$ cat src/rtl/reg_access_ctrl.sv
// Host register access sequencer: assembles byte writes into 16-bit words, caches the last
// read word for odd-byte reads, and runs the req/ack handshake with a timeout-protected DTACK.
package xv;
    localparam logic DTACK_ACK = 1'b0;
    localparam logic DTACK_NAK = 1'b1;
endpackage

module reg_access_ctrl #(
    parameter int TIMEOUT_CYCLES = 64
) (
    input  logic        clk,
    input  logic        reset_n_i,
    input  logic        write_strobe_i,
    input  logic        read_strobe_i,
    input  logic [3:0]  reg_num_i,
    input  logic        bytesel_i,
    input  logic [7:0]  bytedata_i,
    output logic [7:0]  bus_data_o,
    output logic        dtack_o,
    output logic        reg_wr_o,
    output logic        reg_rd_o,
    output logic [3:0]  reg_addr_o,
    output logic [15:0] reg_wdata_o,
    input  logic        reg_ack_i,
    input  logic [15:0] reg_rdata_i,
    output logic        timeout_o,
    output logic        overrun_o
);
    typedef enum logic [1:0] {IDLE, WR_WAIT, RD_WAIT} state_t;

    localparam logic [7:0] WAIT_LAST = 8'(TIMEOUT_CYCLES - 1);

    state_t      state_reg;
    logic [7:0]  hi_byte_reg;
    logic [15:0] cache_reg;
    logic [3:0]  cache_tag_reg;
    logic        cache_valid_reg;
    logic        bytesel_reg;
    logic [7:0]  wait_cnt_reg;
    logic        ack_pending_reg;

    logic strobe;
    logic cache_hit;

    assign strobe    = write_strobe_i | read_strobe_i;
    assign cache_hit = cache_valid_reg && (cache_tag_reg == reg_num_i);

    always_ff @(posedge clk or negedge reset_n_i) begin
        if (!reset_n_i) begin
            state_reg       <= IDLE;
            hi_byte_reg     <= 8'h00;
            cache_reg       <= 16'h0000;
            cache_tag_reg   <= 4'h0;
            cache_valid_reg <= 1'b0;
            bytesel_reg     <= 1'b0;
            wait_cnt_reg    <= 8'h00;
            ack_pending_reg <= 1'b0;
            bus_data_o      <= 8'h00;
            dtack_o         <= xv::DTACK_NAK;
            reg_wr_o        <= 1'b0;
            reg_rd_o        <= 1'b0;
            reg_addr_o      <= 4'h0;
            reg_wdata_o     <= 16'h0000;
            timeout_o       <= 1'b0;
            overrun_o       <= 1'b0;
        end else begin
            timeout_o <= 1'b0;
            overrun_o <= 1'b0;
            case (state_reg)
                IDLE: begin
                    // Write has priority over a simultaneous read; the read is silently dropped.
                    if (write_strobe_i) begin
                        dtack_o <= xv::DTACK_NAK;
                        if (cache_hit) cache_valid_reg <= 1'b0;
                        if (!bytesel_i) begin
                            hi_byte_reg     <= bytedata_i;
                            ack_pending_reg <= 1'b1;
                        end else begin
                            reg_wdata_o     <= {hi_byte_reg, bytedata_i};
                            reg_addr_o      <= reg_num_i;
                            reg_wr_o        <= 1'b1;
                            wait_cnt_reg    <= 8'h00;
                            ack_pending_reg <= 1'b0;
                            state_reg       <= WR_WAIT;
                        end
                    end else if (read_strobe_i) begin
                        dtack_o     <= xv::DTACK_NAK;
                        bytesel_reg <= bytesel_i;
                        if (bytesel_i && cache_hit) begin
                            bus_data_o      <= cache_reg[7:0];
                            ack_pending_reg <= 1'b1;
                        end else begin
                            reg_addr_o      <= reg_num_i;
                            reg_rd_o        <= 1'b1;
                            wait_cnt_reg    <= 8'h00;
                            ack_pending_reg <= 1'b0;
                            state_reg       <= RD_WAIT;
                        end
                    end else if (ack_pending_reg) begin
                        dtack_o         <= xv::DTACK_ACK;
                        ack_pending_reg <= 1'b0;
                    end
                end
                WR_WAIT, RD_WAIT: begin
                    if (strobe) overrun_o <= 1'b1;
                    if (reg_ack_i) begin
                        reg_wr_o  <= 1'b0;
                        reg_rd_o  <= 1'b0;
                        dtack_o   <= xv::DTACK_ACK;
                        state_reg <= IDLE;
                        if (state_reg == RD_WAIT) begin
                            cache_reg       <= reg_rdata_i;
                            cache_tag_reg   <= reg_addr_o;
                            cache_valid_reg <= 1'b1;
                            bus_data_o      <= bytesel_reg ? reg_rdata_i[7:0] : reg_rdata_i[15:8];
                        end
                    end else if (wait_cnt_reg == WAIT_LAST) begin
                        reg_wr_o  <= 1'b0;
                        reg_rd_o  <= 1'b0;
                        dtack_o   <= xv::DTACK_ACK;
                        timeout_o <= 1'b1;
                        state_reg <= IDLE;
                        if (state_reg == RD_WAIT) begin
                            bus_data_o      <= 8'hFF;
                            cache_valid_reg <= 1'b0;
                        end
                    end else begin
                        wait_cnt_reg <= wait_cnt_reg + 8'd1;
                    end
                end
                default: state_reg <= IDLE;
            endcase
        end
    end
endmodule

$ cat config.mk
export PLATFORM = asap7
export DESIGN_NAME = reg_access_ctrl
export DESIGN_NICKNAME = d
export VERILOG_FILES = /design/src/rtl/reg_access_ctrl.sv
export SDC_FILE = /design/constraint.sdc
export NUM_CORES = 1
export LEC_CHECK = 0
export BUFFER_PORTS_ARGS = -buffer_cell BUFx4_ASAP7_75t_R
export CORE_MARGIN = 3
export CORE_UTILIZATION = 57
export CORNER = TC
export DETAILED_ROUTE_END_ITERATION = 6
export PLACE_DENSITY = 0.8
export SETUP_SLACK_MARGIN = 15.0
export SLEW_MARGIN = 25
export SYNTH_ARGS = -nofsm -noshare
export SYNTH_HDL_FRONTEND = slang
export SYNTH_SLANG_ARGS = --single-unit
export TNS_END_PERCENT = 1
$ cat constraint.sdc
# times in ps, capacitances in fF
create_clock -name clk -period 310 [get_ports clk]
set_input_delay 62 -clock clk [delete_from_list [all_inputs] [get_ports clk]]
set_output_delay 62 -clock clk [all_outputs]
set_load 5 [all_outputs]
### Word level (Yosys, flattened, before mapping)

Cells that the tools add are included.

| word-level totals | value |
|---|---|
| flip-flop bits (word level) | 66 |
| bits of input ports | 34 |
| word-level logic and storage cells | 115 |
| output and inout bits | 33 |

| operators by class | value |
|---|---|
| add/subtract/negate cells | 1 |
| reduce and logical (&&, ||, !) cells | 18 |
| eq/ne operators | 21 |
| bitwise logic cells | 3 |
| multiplexer cells | 56 |

Operator list:

| kind | number |
|---|---|
| 8-bit two-way mux | 14 |
| 8-bit one-hot mux with 2 select lines | 2 |
| 1-bit two-way mux | 25 |
| 2-bit != test (second input constant) | 11 |
| 4-bit two-way mux | 4 |
| 3-bit AND reduction | 5 |
| 2-bit two-way mux | 6 |
| 3-bit != test (second input constant) | 4 |
| 4-bit AND reduction | 3 |
| 6-bit AND reduction | 2 |
| 5-bit AND reduction | 2 |
| 8-bit by 1-bit adder with 8-bit output (second input constant) | 1 |
| 8-bit by 6-bit equality test with 1-bit output (second input constant) | 1 |
| 1-bit one-hot mux with 2 select lines | 4 |
| 4-bit equality test | 1 |
| 4-bit != test (second input constant) | 1 |
| 2-bit one-hot mux with 2 select lines | 1 |
| 2-bit nonzero test | 2 |
| 2-bit by 1-bit equality test with 1-bit output (second input constant) | 1 |
| 2-bit equality test (second input constant) | 1 |
| 1-bit logical AND | 2 |
| 2-bit zero test | 1 |
| 2-bit by 1-bit != test with 1-bit output (second input constant) | 1 |
| 1-bit NOT | 2 |
| other kinds (2) | 2 |

### Logic depth before layout (Yosys ltp)

Gate-level depths: netlist (run 1).

| depth | value |
|---|---|
| depth in word-level cells | 7 |
| depth in mapped cells | 7 |
| depth with buffers taken out | 5 |

### Worst setup path before layout (run 1)

OpenSTA, ideal clock, no wires.

| timing | value |
|---|---|
| path type | register -> register |
| start point | register wait_cnt_reg[0] |
| end point | register bus_data_o[0] |
| cell stages (with the launch flop) | 8 |
| arrival | 259.6 ps |
| path slack | 23.5 ps |
| library setup time | 26.9 ps |
| buffers on the path | 2 |
| cell sequence | DFFASRHQNx1 OR5x1 BUFx6f OA31x2 AO21x1 BUFx6f OR3x1 OAI21x1 |

| on the way | value |
|---|---|
| longest elaborated chain between the ends | 3 |

Ends and longest elaborated chain:

| item | RTL line | text |
|---|---|---|
| start, declared | 39 | `logic [7:0] wait_cnt_reg;` |
| start signal, assigned | 128 | `wait_cnt_reg <= wait_cnt_reg + 8'd1;` |
| 8-bit by 6-bit equality test with 1-bit output | 117 | `end else if (wait_cnt_reg == WAIT_LAST) begin` |
| 3-bit != test (no line) | -- |  |
| 6-bit AND reduction (no line) | -- |  |
| end signal, assigned | 90 | `bus_data_o <= cache_reg[7:0];` |
| end signal, assigned | 115 | `bus_data_o <= bytesel_reg ? reg_rdata_i[7:0] : reg_rdata_i[15:8];` |
| end, declared | 18 | `output logic [7:0] bus_data_o,` |

No other way between the ends.
A chain may end at the register's enable or synchronous reset.

### Worst setup path after layout (run 1)

| timing | value |
|---|---|
| start point | register cache_tag_reg[3] |
| end point | register wait_cnt_reg[3] |

| on the way | value |
|---|---|
| longest elaborated chain between the ends | 5 |

Ends and longest elaborated chain:

| item | RTL line | text |
|---|---|---|
| start, declared | 36 | `logic [3:0] cache_tag_reg;` |
| start signal, assigned | 113 | `cache_tag_reg <= reg_addr_o;` |
| 4-bit equality test | 46 | `assign cache_hit = cache_valid_reg && (cache_tag_reg == reg_num_i);` |
| 1-bit logical AND | 46 |  |
| 1-bit logical AND | 89 | `if (bytesel_i && cache_hit) begin` |
| 3-bit != test (no line) | -- |  |
| 6-bit AND reduction (no line) | -- |  |

No other way between the ends.

==> results of run 1 <==
-- routing by layer --
layer,track usage [%],vias up,part of all wire (%)
M7,0,-,0
M6,0,0,0
M5,2.396,2,5.3
M4,2.829,51,12
M3,10.22,196,47
M2,11.19,1925,36
M1,-,1373,-
-- final timing paths --
kind,endpoint,slack [ps],cells past startpoint
hold reg to reg,bus_data_o[1],54,1
min in group clk,hi_byte_reg[7],18,2
setup / recovery,wait_cnt_reg[3],17,5
setup reg to reg,wait_cnt_reg[3],17,5
hold / removal,cache_reg[0],10,1
max in group asynchronous,wait_cnt_reg[3],210,2
-- worst max-delay path, stage by stage, from the launching register on --
cell                     delay, ps
DFFASRHQNx1_ASAP7_75t_R         75
XNOR2x1_ASAP7_75t_R             27
OR5x1_ASAP7_75t_R               51
OA211x2_ASAP7_75t_R             43
OAI21x1_ASAP7_75t_R             36
AO221x2_ASAP7_75t_R             41
-- cells in the mapped netlist --
| library cell | n | area (um^2) |
|---|---|---|
| OR4x1_ASAP7_75t_R | 3 | 0.3062 |
| OA22x2_ASAP7_75t_R | 2 | 0.2916 |
| OAI22x1_ASAP7_75t_R | 1 | 0.1458 |
| BUFx6f_ASAP7_75t_R | 4 | 0.5832 |
| NAND2x1_ASAP7_75t_R | 27 | 2.362 |
| AOI21x1_ASAP7_75t_R | 2 | 0.2333 |
| INVx1_ASAP7_75t_R | 57 | 2.493 |
| OR5x1_ASAP7_75t_R | 3 | 0.3499 |
| AO22x1_ASAP7_75t_R | 9 | 1.181 |
| AO221x2_ASAP7_75t_R | 1 | 0.1604 |
| AND4x1_ASAP7_75t_R | 1 | 0.1021 |
| OR3x1_ASAP7_75t_R | 14 | 1.225 |
| XNOR2x1_ASAP7_75t_R | 1 | 0.1750 |
| OA21x2_ASAP7_75t_R | 19 | 1.939 |
| AND3x1_ASAP7_75t_R | 10 | 0.8748 |
| BUFx3_ASAP7_75t_R | 2 | 0.1750 |
| OA31x2_ASAP7_75t_R | 6 | 1.312 |
| OAI21x1_ASAP7_75t_R | 17 | 1.983 |
| XOR2x2_ASAP7_75t_R | 1 | 0.1604 |
| OR2x2_ASAP7_75t_R | 6 | 0.5249 |
| TIEHIx1_ASAP7_75t_R | 1 | 0.04374 |
| BUFx2_ASAP7_75t_R | 13 | 0.9477 |
| OA211x2_ASAP7_75t_R | 13 | 1.516 |
| DFFASRHQNx1_ASAP7_75t_R | 66 | 25.02 |
| NOR2x1_ASAP7_75t_R | 20 | 1.750 |
| AND2x2_ASAP7_75t_R | 15 | 1.312 |
| NOR2x2_ASAP7_75t_R | 1 | 0.1458 |
| AO21x2_ASAP7_75t_R | 1 | 0.1021 |
| AO21x1_ASAP7_75t_R | 32 | 2.799 |
| NOR3x1_ASAP7_75t_R | 1 | 0.1604 |
| XNOR2x2_ASAP7_75t_R | 1 | 0.1604 |
-- power by group --
group / switching, W / total (W) / internal, W
Clock: 0.0000966 / 0.000158 / 0.0000615
Sequential: 0.0000587 / 0.000415 / 0.000357
Combinational: 0.000258 / 0.000500 / 0.000242
Total: 0.000413 / 0.00107 / 0.000660
-- final cells by class --
| cell class | instances | area (um^2) | area share, % |
|---|---|---|---|
| Clock buffer | 11 | 1.035 | 1.628 |
| Clock inverter | 5 | 0.4374 | 0.6881 |
| Inverter | 57 | 2.493 | 3.922 |
| Multi-Input combinational cell | 207 | 21.29 | 33.49 |
| Sequential cell | 66 | 25.02 | 39.36 |
| Tap cell | 66 | 1.925 | 3.028 |
| Tie cell | 66 | 2.887 | 4.541 |
| Timing Repair Buffer | 86 | 8.486 | 13.35 |
-- what timing repair did --
action / in CTS / in global routing
pin swaps: 0 / 2
gates resized for setup: 0 / 1
setup endpoints to repair: 1 / 7
setup buffers: 1 / 0
-- stage by stage --
step                      setup slack [ps]  cells
after floorplan                      23.46    415
after global placement               13.33    547
after detailed placement             9.694    547
after CTS                            15.04    564
after global routing                 7.684    564
final                                17.07    564
-- logic make-up after synthesis --
kind of cell    after synthesis
other cells                   1
flops                        66
buf+inv                      76
xor+xnor                      3
simple gates                101
compound gates              103
==> PnR_summary.wiki, run 1 <==
{| class="wikitable"
! Metric !! Value
|-
| Die height || between 15 and 20 um
|-
| Overall fraction of global-route tracks in use || around 5.4%
|-
| Wire length of the first global-routing pass || between 1500 and 2000 um
|-
| Worst supply voltage drop on vdd || around 5.2 mV
|-
| Via count || approximately 3500
|-
| TritonCTS buffer count || 9
|-
| Arrival time of the worst setup path || 338 ps
|-
| Final sum of negative setup slack || 0 ps
|-
| Mean instance size in the synthesized netlist || between 0.1 and 0.15 um^2
|-
| Pin count of the biggest net entering global routing || 57
|-
| Total of flip-flops plus latches after synthesis || between 60 and 70
|-
| Static Leakage || around 43 nW
|-
| Result of the run || finished, final reports clean
|-
| Horiz. Die Dim || around 15 um
|-
| Area growth from synthesis to layout || 25.79%
|-
| Launch point of the worst path || cache_tag_reg[3]
|-
| Transition time of the tightest slew-check pin || 155.5 ps
|-
| Wire length on M2 || 379 um
|-
| Reg2reg start || cache_tag_reg[3]
|-
| Total of endpoints with negative setup slack in the final report || 0
|-
| Wire length on M4 || approximately 130 um
|-
| Endpoint required time on the critical path || 355 ps
|-
| Via density per instance || around 6.3
|-
| Startpoint kind of the worst setup timing path || flop
|-
| Number of instances in the synthesized netlist || 350
|-
| Number of core rows || 33
|-
| Largest family of logic cells by synthesized area || compound AO/OA/AOI/OAI gates
|-
| Port Buffer Count || 66
|-
| Root Driver || BUFx2_ASAP7_75t_R
|-
| Total design power || 0.001074 W
|-
| Final clock period utilization by the worst path || a little over nine tenths
|-
| Starting Density || 60.71%
|-
| Max-cap violation count || 0
|-
| Yosys warning count || 1
|-
| Worst-case clock buffer depth || 2
|-
| Synthesized-area fraction occupied by and/or/nand/nor cells || about 18%
|-
| Normalized max-slew margin || 51.41%
|-
| TritonCTS clock tree || built
|-
| Power Dens Cells || 16890 nW/um^2
|-
| Summed instance area of the synthesized netlist || 50.53 um^2
|-
| Post-DP HPWL || 835.3 um
|-
| Final slew viol count || 0
|-
| DIE AREA || 237.6 um^2
|-
| NumNets Final || roughly 530
|-
| Startpoint-to-endpoint class of the critical path || flop to flop
|-
| Sequential share of the synthesized area || between 40 and 50%
|-
| Routability congestion estimate from global placement || a little under 0.6
|-
| Number of hold buffers added after CTS || 0
|-
| Largest register by flop count || reg_wdata_o
|-
| Setup repair after global routing missed its margin || true
|-
| Drt first-iter violations || 57
|-
| Adder-cell share of the synthesized area || 0%
|-
| Routed length on M3 || ~500 um
|-
| Non-Filler Cell Area, Final || 63.57 um^2
|-
| Worst Path Max Fanout || 6
|-
| ANT cells || 0
|-
| Post-synthesis compound-gate area fraction || between 20 and 25%
|-
| Detailed-route DRC error count || 0
|-
| Share of cells above drive strength 1 || about a third
|-
| CP Capture Type || flop
|-
| Vias in the first global route || 3264
|-
| Iteration count of the initial detailed-routing pass || 4
|-
| Area after DPL || 61.99 um^2
|-
| Tightest hold margin || between 10 and 15 ps
|-
| Synthesized-area fraction occupied by xor and xnor cells || less than 1%
|-
| Top-level port count || 67
|-
| Insertion delay to the later sink of the worst-skew pair || 64 ps
|-
| Final hold violations || 0
|-
| Core Footprint || between 80 and 90 um^2
|-
| Leading cell types in the layout, fill and taps excluded || 66 x DFFASRHQNx1_ASAP7_75t_R, 66 x TIEHIx1_ASAP7_75t_R, 66 x BUFx4_ASAP7_75t_R
|-
| # H-tree levels || 3
|-
| Max FFs per register || 16
|-
| Wire length after detailed routing || around 1100 um
|-
| HP Class || input port to async pin
|-
| Per-cell routed wire length || 1.878 um
|-
| Count of cell types in the netlist || 31
|-
| Final Core Density || approximately three quarters
|-
| Fill cells || roughly 440
|-
| Final ANT Viol Nets || 0
|-
| Clk slew on worst S/H paths || between 30 and 40 ps
|-
| Worst Clk Skew || between 6 and 7 ps
|-
| Sinks on Clock Net || 66
|-
| Total grt overflow || 0
|-
| Final critical delay including setup and external delays || around 290 ps
|-
| Timing-limited maximum frequency || 3.414 GHz
|}
No activity file was read; power rests on OpenSTA's default activity.
==> run 2, diff against run 1 <==
--- a/config.mk
+++ b/config.mk
@@ -5,12 +5,12 @@
 export SDC_FILE = /design/constraint.sdc
 export NUM_CORES = 1
 export LEC_CHECK = 0
-export BUFFER_PORTS_ARGS = -buffer_cell BUFx4_ASAP7_75t_R
 export CORE_MARGIN = 3
-export CORE_UTILIZATION = 57
+export CORE_UTILIZATION = 63
 export CORNER = TC
 export DETAILED_ROUTE_END_ITERATION = 6
-export PLACE_DENSITY = 0.8
+export DONT_BUFFER_PORTS = 1
+export PLACE_DENSITY = 0.79
 export SETUP_SLACK_MARGIN = 15.0
 export SLEW_MARGIN = 25
 export SYNTH_ARGS = -nofsm -noshare
==> PnR_summary.wiki, run 2 (same netlist as run 1, synthesis figures left out) <==
{| class="wikitable"
! Metric !! Value
|-
| Result of the run || finished, final reports clean
|-
| Via count || between 3000 and 4000
|-
| Root Driver || BUFx2_ASAP7_75t_R
|-
| Worst-case clock buffer depth || 2
|-
| Clk slew on worst S/H paths || 34 ps
|-
| Die height || roughly 15 um
|-
| Starting Density || about two thirds
|-
| CP Capture Type || flop
|-
| Total design power || 0.0009875 W
|-
| Normalized max-slew margin || between 50 and 60%
|-
| Number of core rows || 32
|-
| ANT cells || 0
|-
| Endpoint required time on the critical path || ~360 ps
|-
| Final clock period utilization by the worst path || a little over nine tenths
|-
| Detailed-route DRC error count || 0
|-
| Total grt overflow || 0
|-
| TritonCTS buffer count || 9
|-
| Largest register by flop count || reg_wdata_o
|-
| Total of endpoints with negative setup slack in the final report || 0
|-
| DIE AREA || ~220 um^2
|-
| Worst Path Max Fanout || 6
|-
| DP Cell Count || ~470
|-
| Iteration count of the initial detailed-routing pass || 3
|-
| Final ANT Viol Nets || 0
|-
| Sinks on Clock Net || between 60 and 70
|-
| Worst Hold Path EP || reg_addr_o[0]
|-
| Final hold violations || 0
|-
| Startpoint-to-endpoint class of the critical path || flop to flop
|-
| Crit path setup slack, layout || 16.59 ps
|-
| Arrival time of the worst setup path || ~340 ps
|-
| Max FFs per register || 16
|-
| Worst supply voltage drop on vdd || approximately 4 mV
|-
| Overall fraction of global-route tracks in use || 5.821%
|-
| Worst path cell trace || AO22x2 > OR3x1 > OA211x2 > OAI21x1 > AO221x2
|-
| Wire length of the first global-routing pass || 1698 um
|-
| NumNets Final || about 470
|-
| # H-tree levels || 3
|-
| Power Dens Cells || between 15000 and 20000 nW/um^2
|-
| Wire length after detailed routing || 1077 um
|-
| Capture point of the worst reg-to-reg path || wait_cnt_reg[3]
|-
| Via density per instance || a little under 7
|-
| Core Footprint || 76.98 um^2
|-
| Routability congestion estimate from global placement || around 0.56
|-
| Kind of cell with the highest combined delay on the critical path || compound AO/OA/AOI/OAI gates
|-
| Pin count of the biggest net entering global routing || 67
|-
| Transition time of the tightest slew-check pin || between 100 and 150 ps
|-
| Vias in the first global route || between 3000 and 4000
|-
| Drt first-iter violations || 54
|-
| Worst Clk Skew || roughly 7.4 ps
|-
| Max-cap violation count || 0
|-
| Reg2reg start || cache_tag_reg[1]
|-
| Depth of the worst hold-timing path || 2
|-
| Insertion delay to the later sink of the worst-skew pair || 65 ps
|-
| Max stage delay cell, worst path || DFFASRHQNx1_ASAP7_75t_R
|-
| Area growth from synthesis to layout || 14.37%
|-
| Top-level port count || 67
|-
| Post-DP HPWL || between 800 and 900 um
|-
| Horiz. Die Dim || approximately 15 um
|-
| Slowest stage delay, CP || approximately 77 ps
|-
| Port Buffer Count || 0
|-
| Final sum of negative setup slack || 0 ps
|-
| Final critical delay including setup and external delays || between 200 and 300 ps
|-
| Buf+Inv Stages, Crit Path || 0
|-
| Timing-limited maximum frequency || ~3.4 GHz
|-
| Pre-CTS setup slack || about 17 ps
|-
| Setup repair after global routing missed its margin || true
|-
| Startpoint kind of the worst setup timing path || flop
|-
| TritonCTS clock tree || built
|-
| Leading cell types in the layout, fill and taps excluded || 66 x DFFASRHQNx1_ASAP7_75t_R, 66 x TIEHIx1_ASAP7_75t_R, 57 x INVx1_ASAP7_75t_R
|-
| HP Start || reg_num_i[0]
|-
| Final slew viol count || 0
|-
| Static Leakage || 35.56 nW
|-
| HP Class || input port to flop
|-
| Per-cell routed wire length || 2.116 um
|-
| Setup slack on the worst flop-to-flop path || about 17 ps
|-
| R2R depth || 5
|-
| Post-route insts no fill || 509
|-
| Share of cells above drive strength 1 || between 20% and 30%
|}
==> run 2: changes by cell type in the layout (fill, tap and decap cells not counted), sizes merged <==
cell | previous run | this run
INV | 62 | 60
BUF | 97 | 46
==> run 2: final cells by class <==
type | count | area (um^2)
Clock buffer | 13 | 1.210
Fill cell | 408 | 19.19
Tap cell | 64 | 1.866
Multi-Input combinational cell | 207 | 21.30
Timing Repair Buffer | 33 | 2.770
Inverter | 57 | 2.493
Clock inverter | 3 | 0.2479
Tie cell | 66 | 2.887
Sequential cell | 66 | 25.02
==> run 2: worst max-delay path by stage <==
stage	from	to	slack, ps	cells after the start
finish	cache_tag_reg[1]	wait_cnt_reg[3]	17	5
global route	cache_tag_reg[1]	wait_cnt_reg[3]	14	5
CTS	cache_tag_reg[1]	wait_cnt_reg[3]	18	5
detailed placement	cache_tag_reg[3]	wait_cnt_reg[3]	17	5
global placement	cache_tag_reg[3]	wait_cnt_reg[3]	21	5
floorplan	wait_cnt_reg[0]	bus_data_o[0]	23	7
==> run 2: per-layer routing <==
layer	wire, um	up-vias	GRT usage [%]
M1	-	1266	-
M2	342	1873	11.35
M4	164	53	3.879
M3	490	233	10.64
M5	80	0	2.938
M7	0	-	0
M6	0	0	0
==> run 2: timing repair <==
action / 4_1_cts / 5_1_grt
endpoints found under the setup margin: 5 / 11
pin swaps: 2 / 1
cloned: 0 / 0
hold buffers: 17 / 2
setup buffers: 2 / 0
endpoints found under the hold margin: 82 / 7
==> run 2: metrics by stage <==
stage               utilization [%]  hold WS, ps  area (um^2)
detailed placement            70.98        43.17        54.65
global placement              70.98        43.34        54.65
global route                  75.08      0.01138        57.80
CTS                           74.85        2.058        57.62
finish                        75.08        6.322        57.80
floorplan                         -        35.33        53.38
==> run 2: power breakdown <==
group	internal, W	leakage [nW]	switching (W)
Clock	0.0000667	1.65	0.0000916
Sequential	0.000357	11.4	0.0000605
Combinational	0.000166	22.6	0.000245
==> run 2: worst register-to-register path: stages (launching register included) <==
cell,delay (ps)
DFFASRHQNx1_ASAP7_75t_R,77
AO22x2_ASAP7_75t_R,38
OR3x1_ASAP7_75t_R,40
OA211x2_ASAP7_75t_R,44
OAI21x1_ASAP7_75t_R,35
AO221x2_ASAP7_75t_R,41
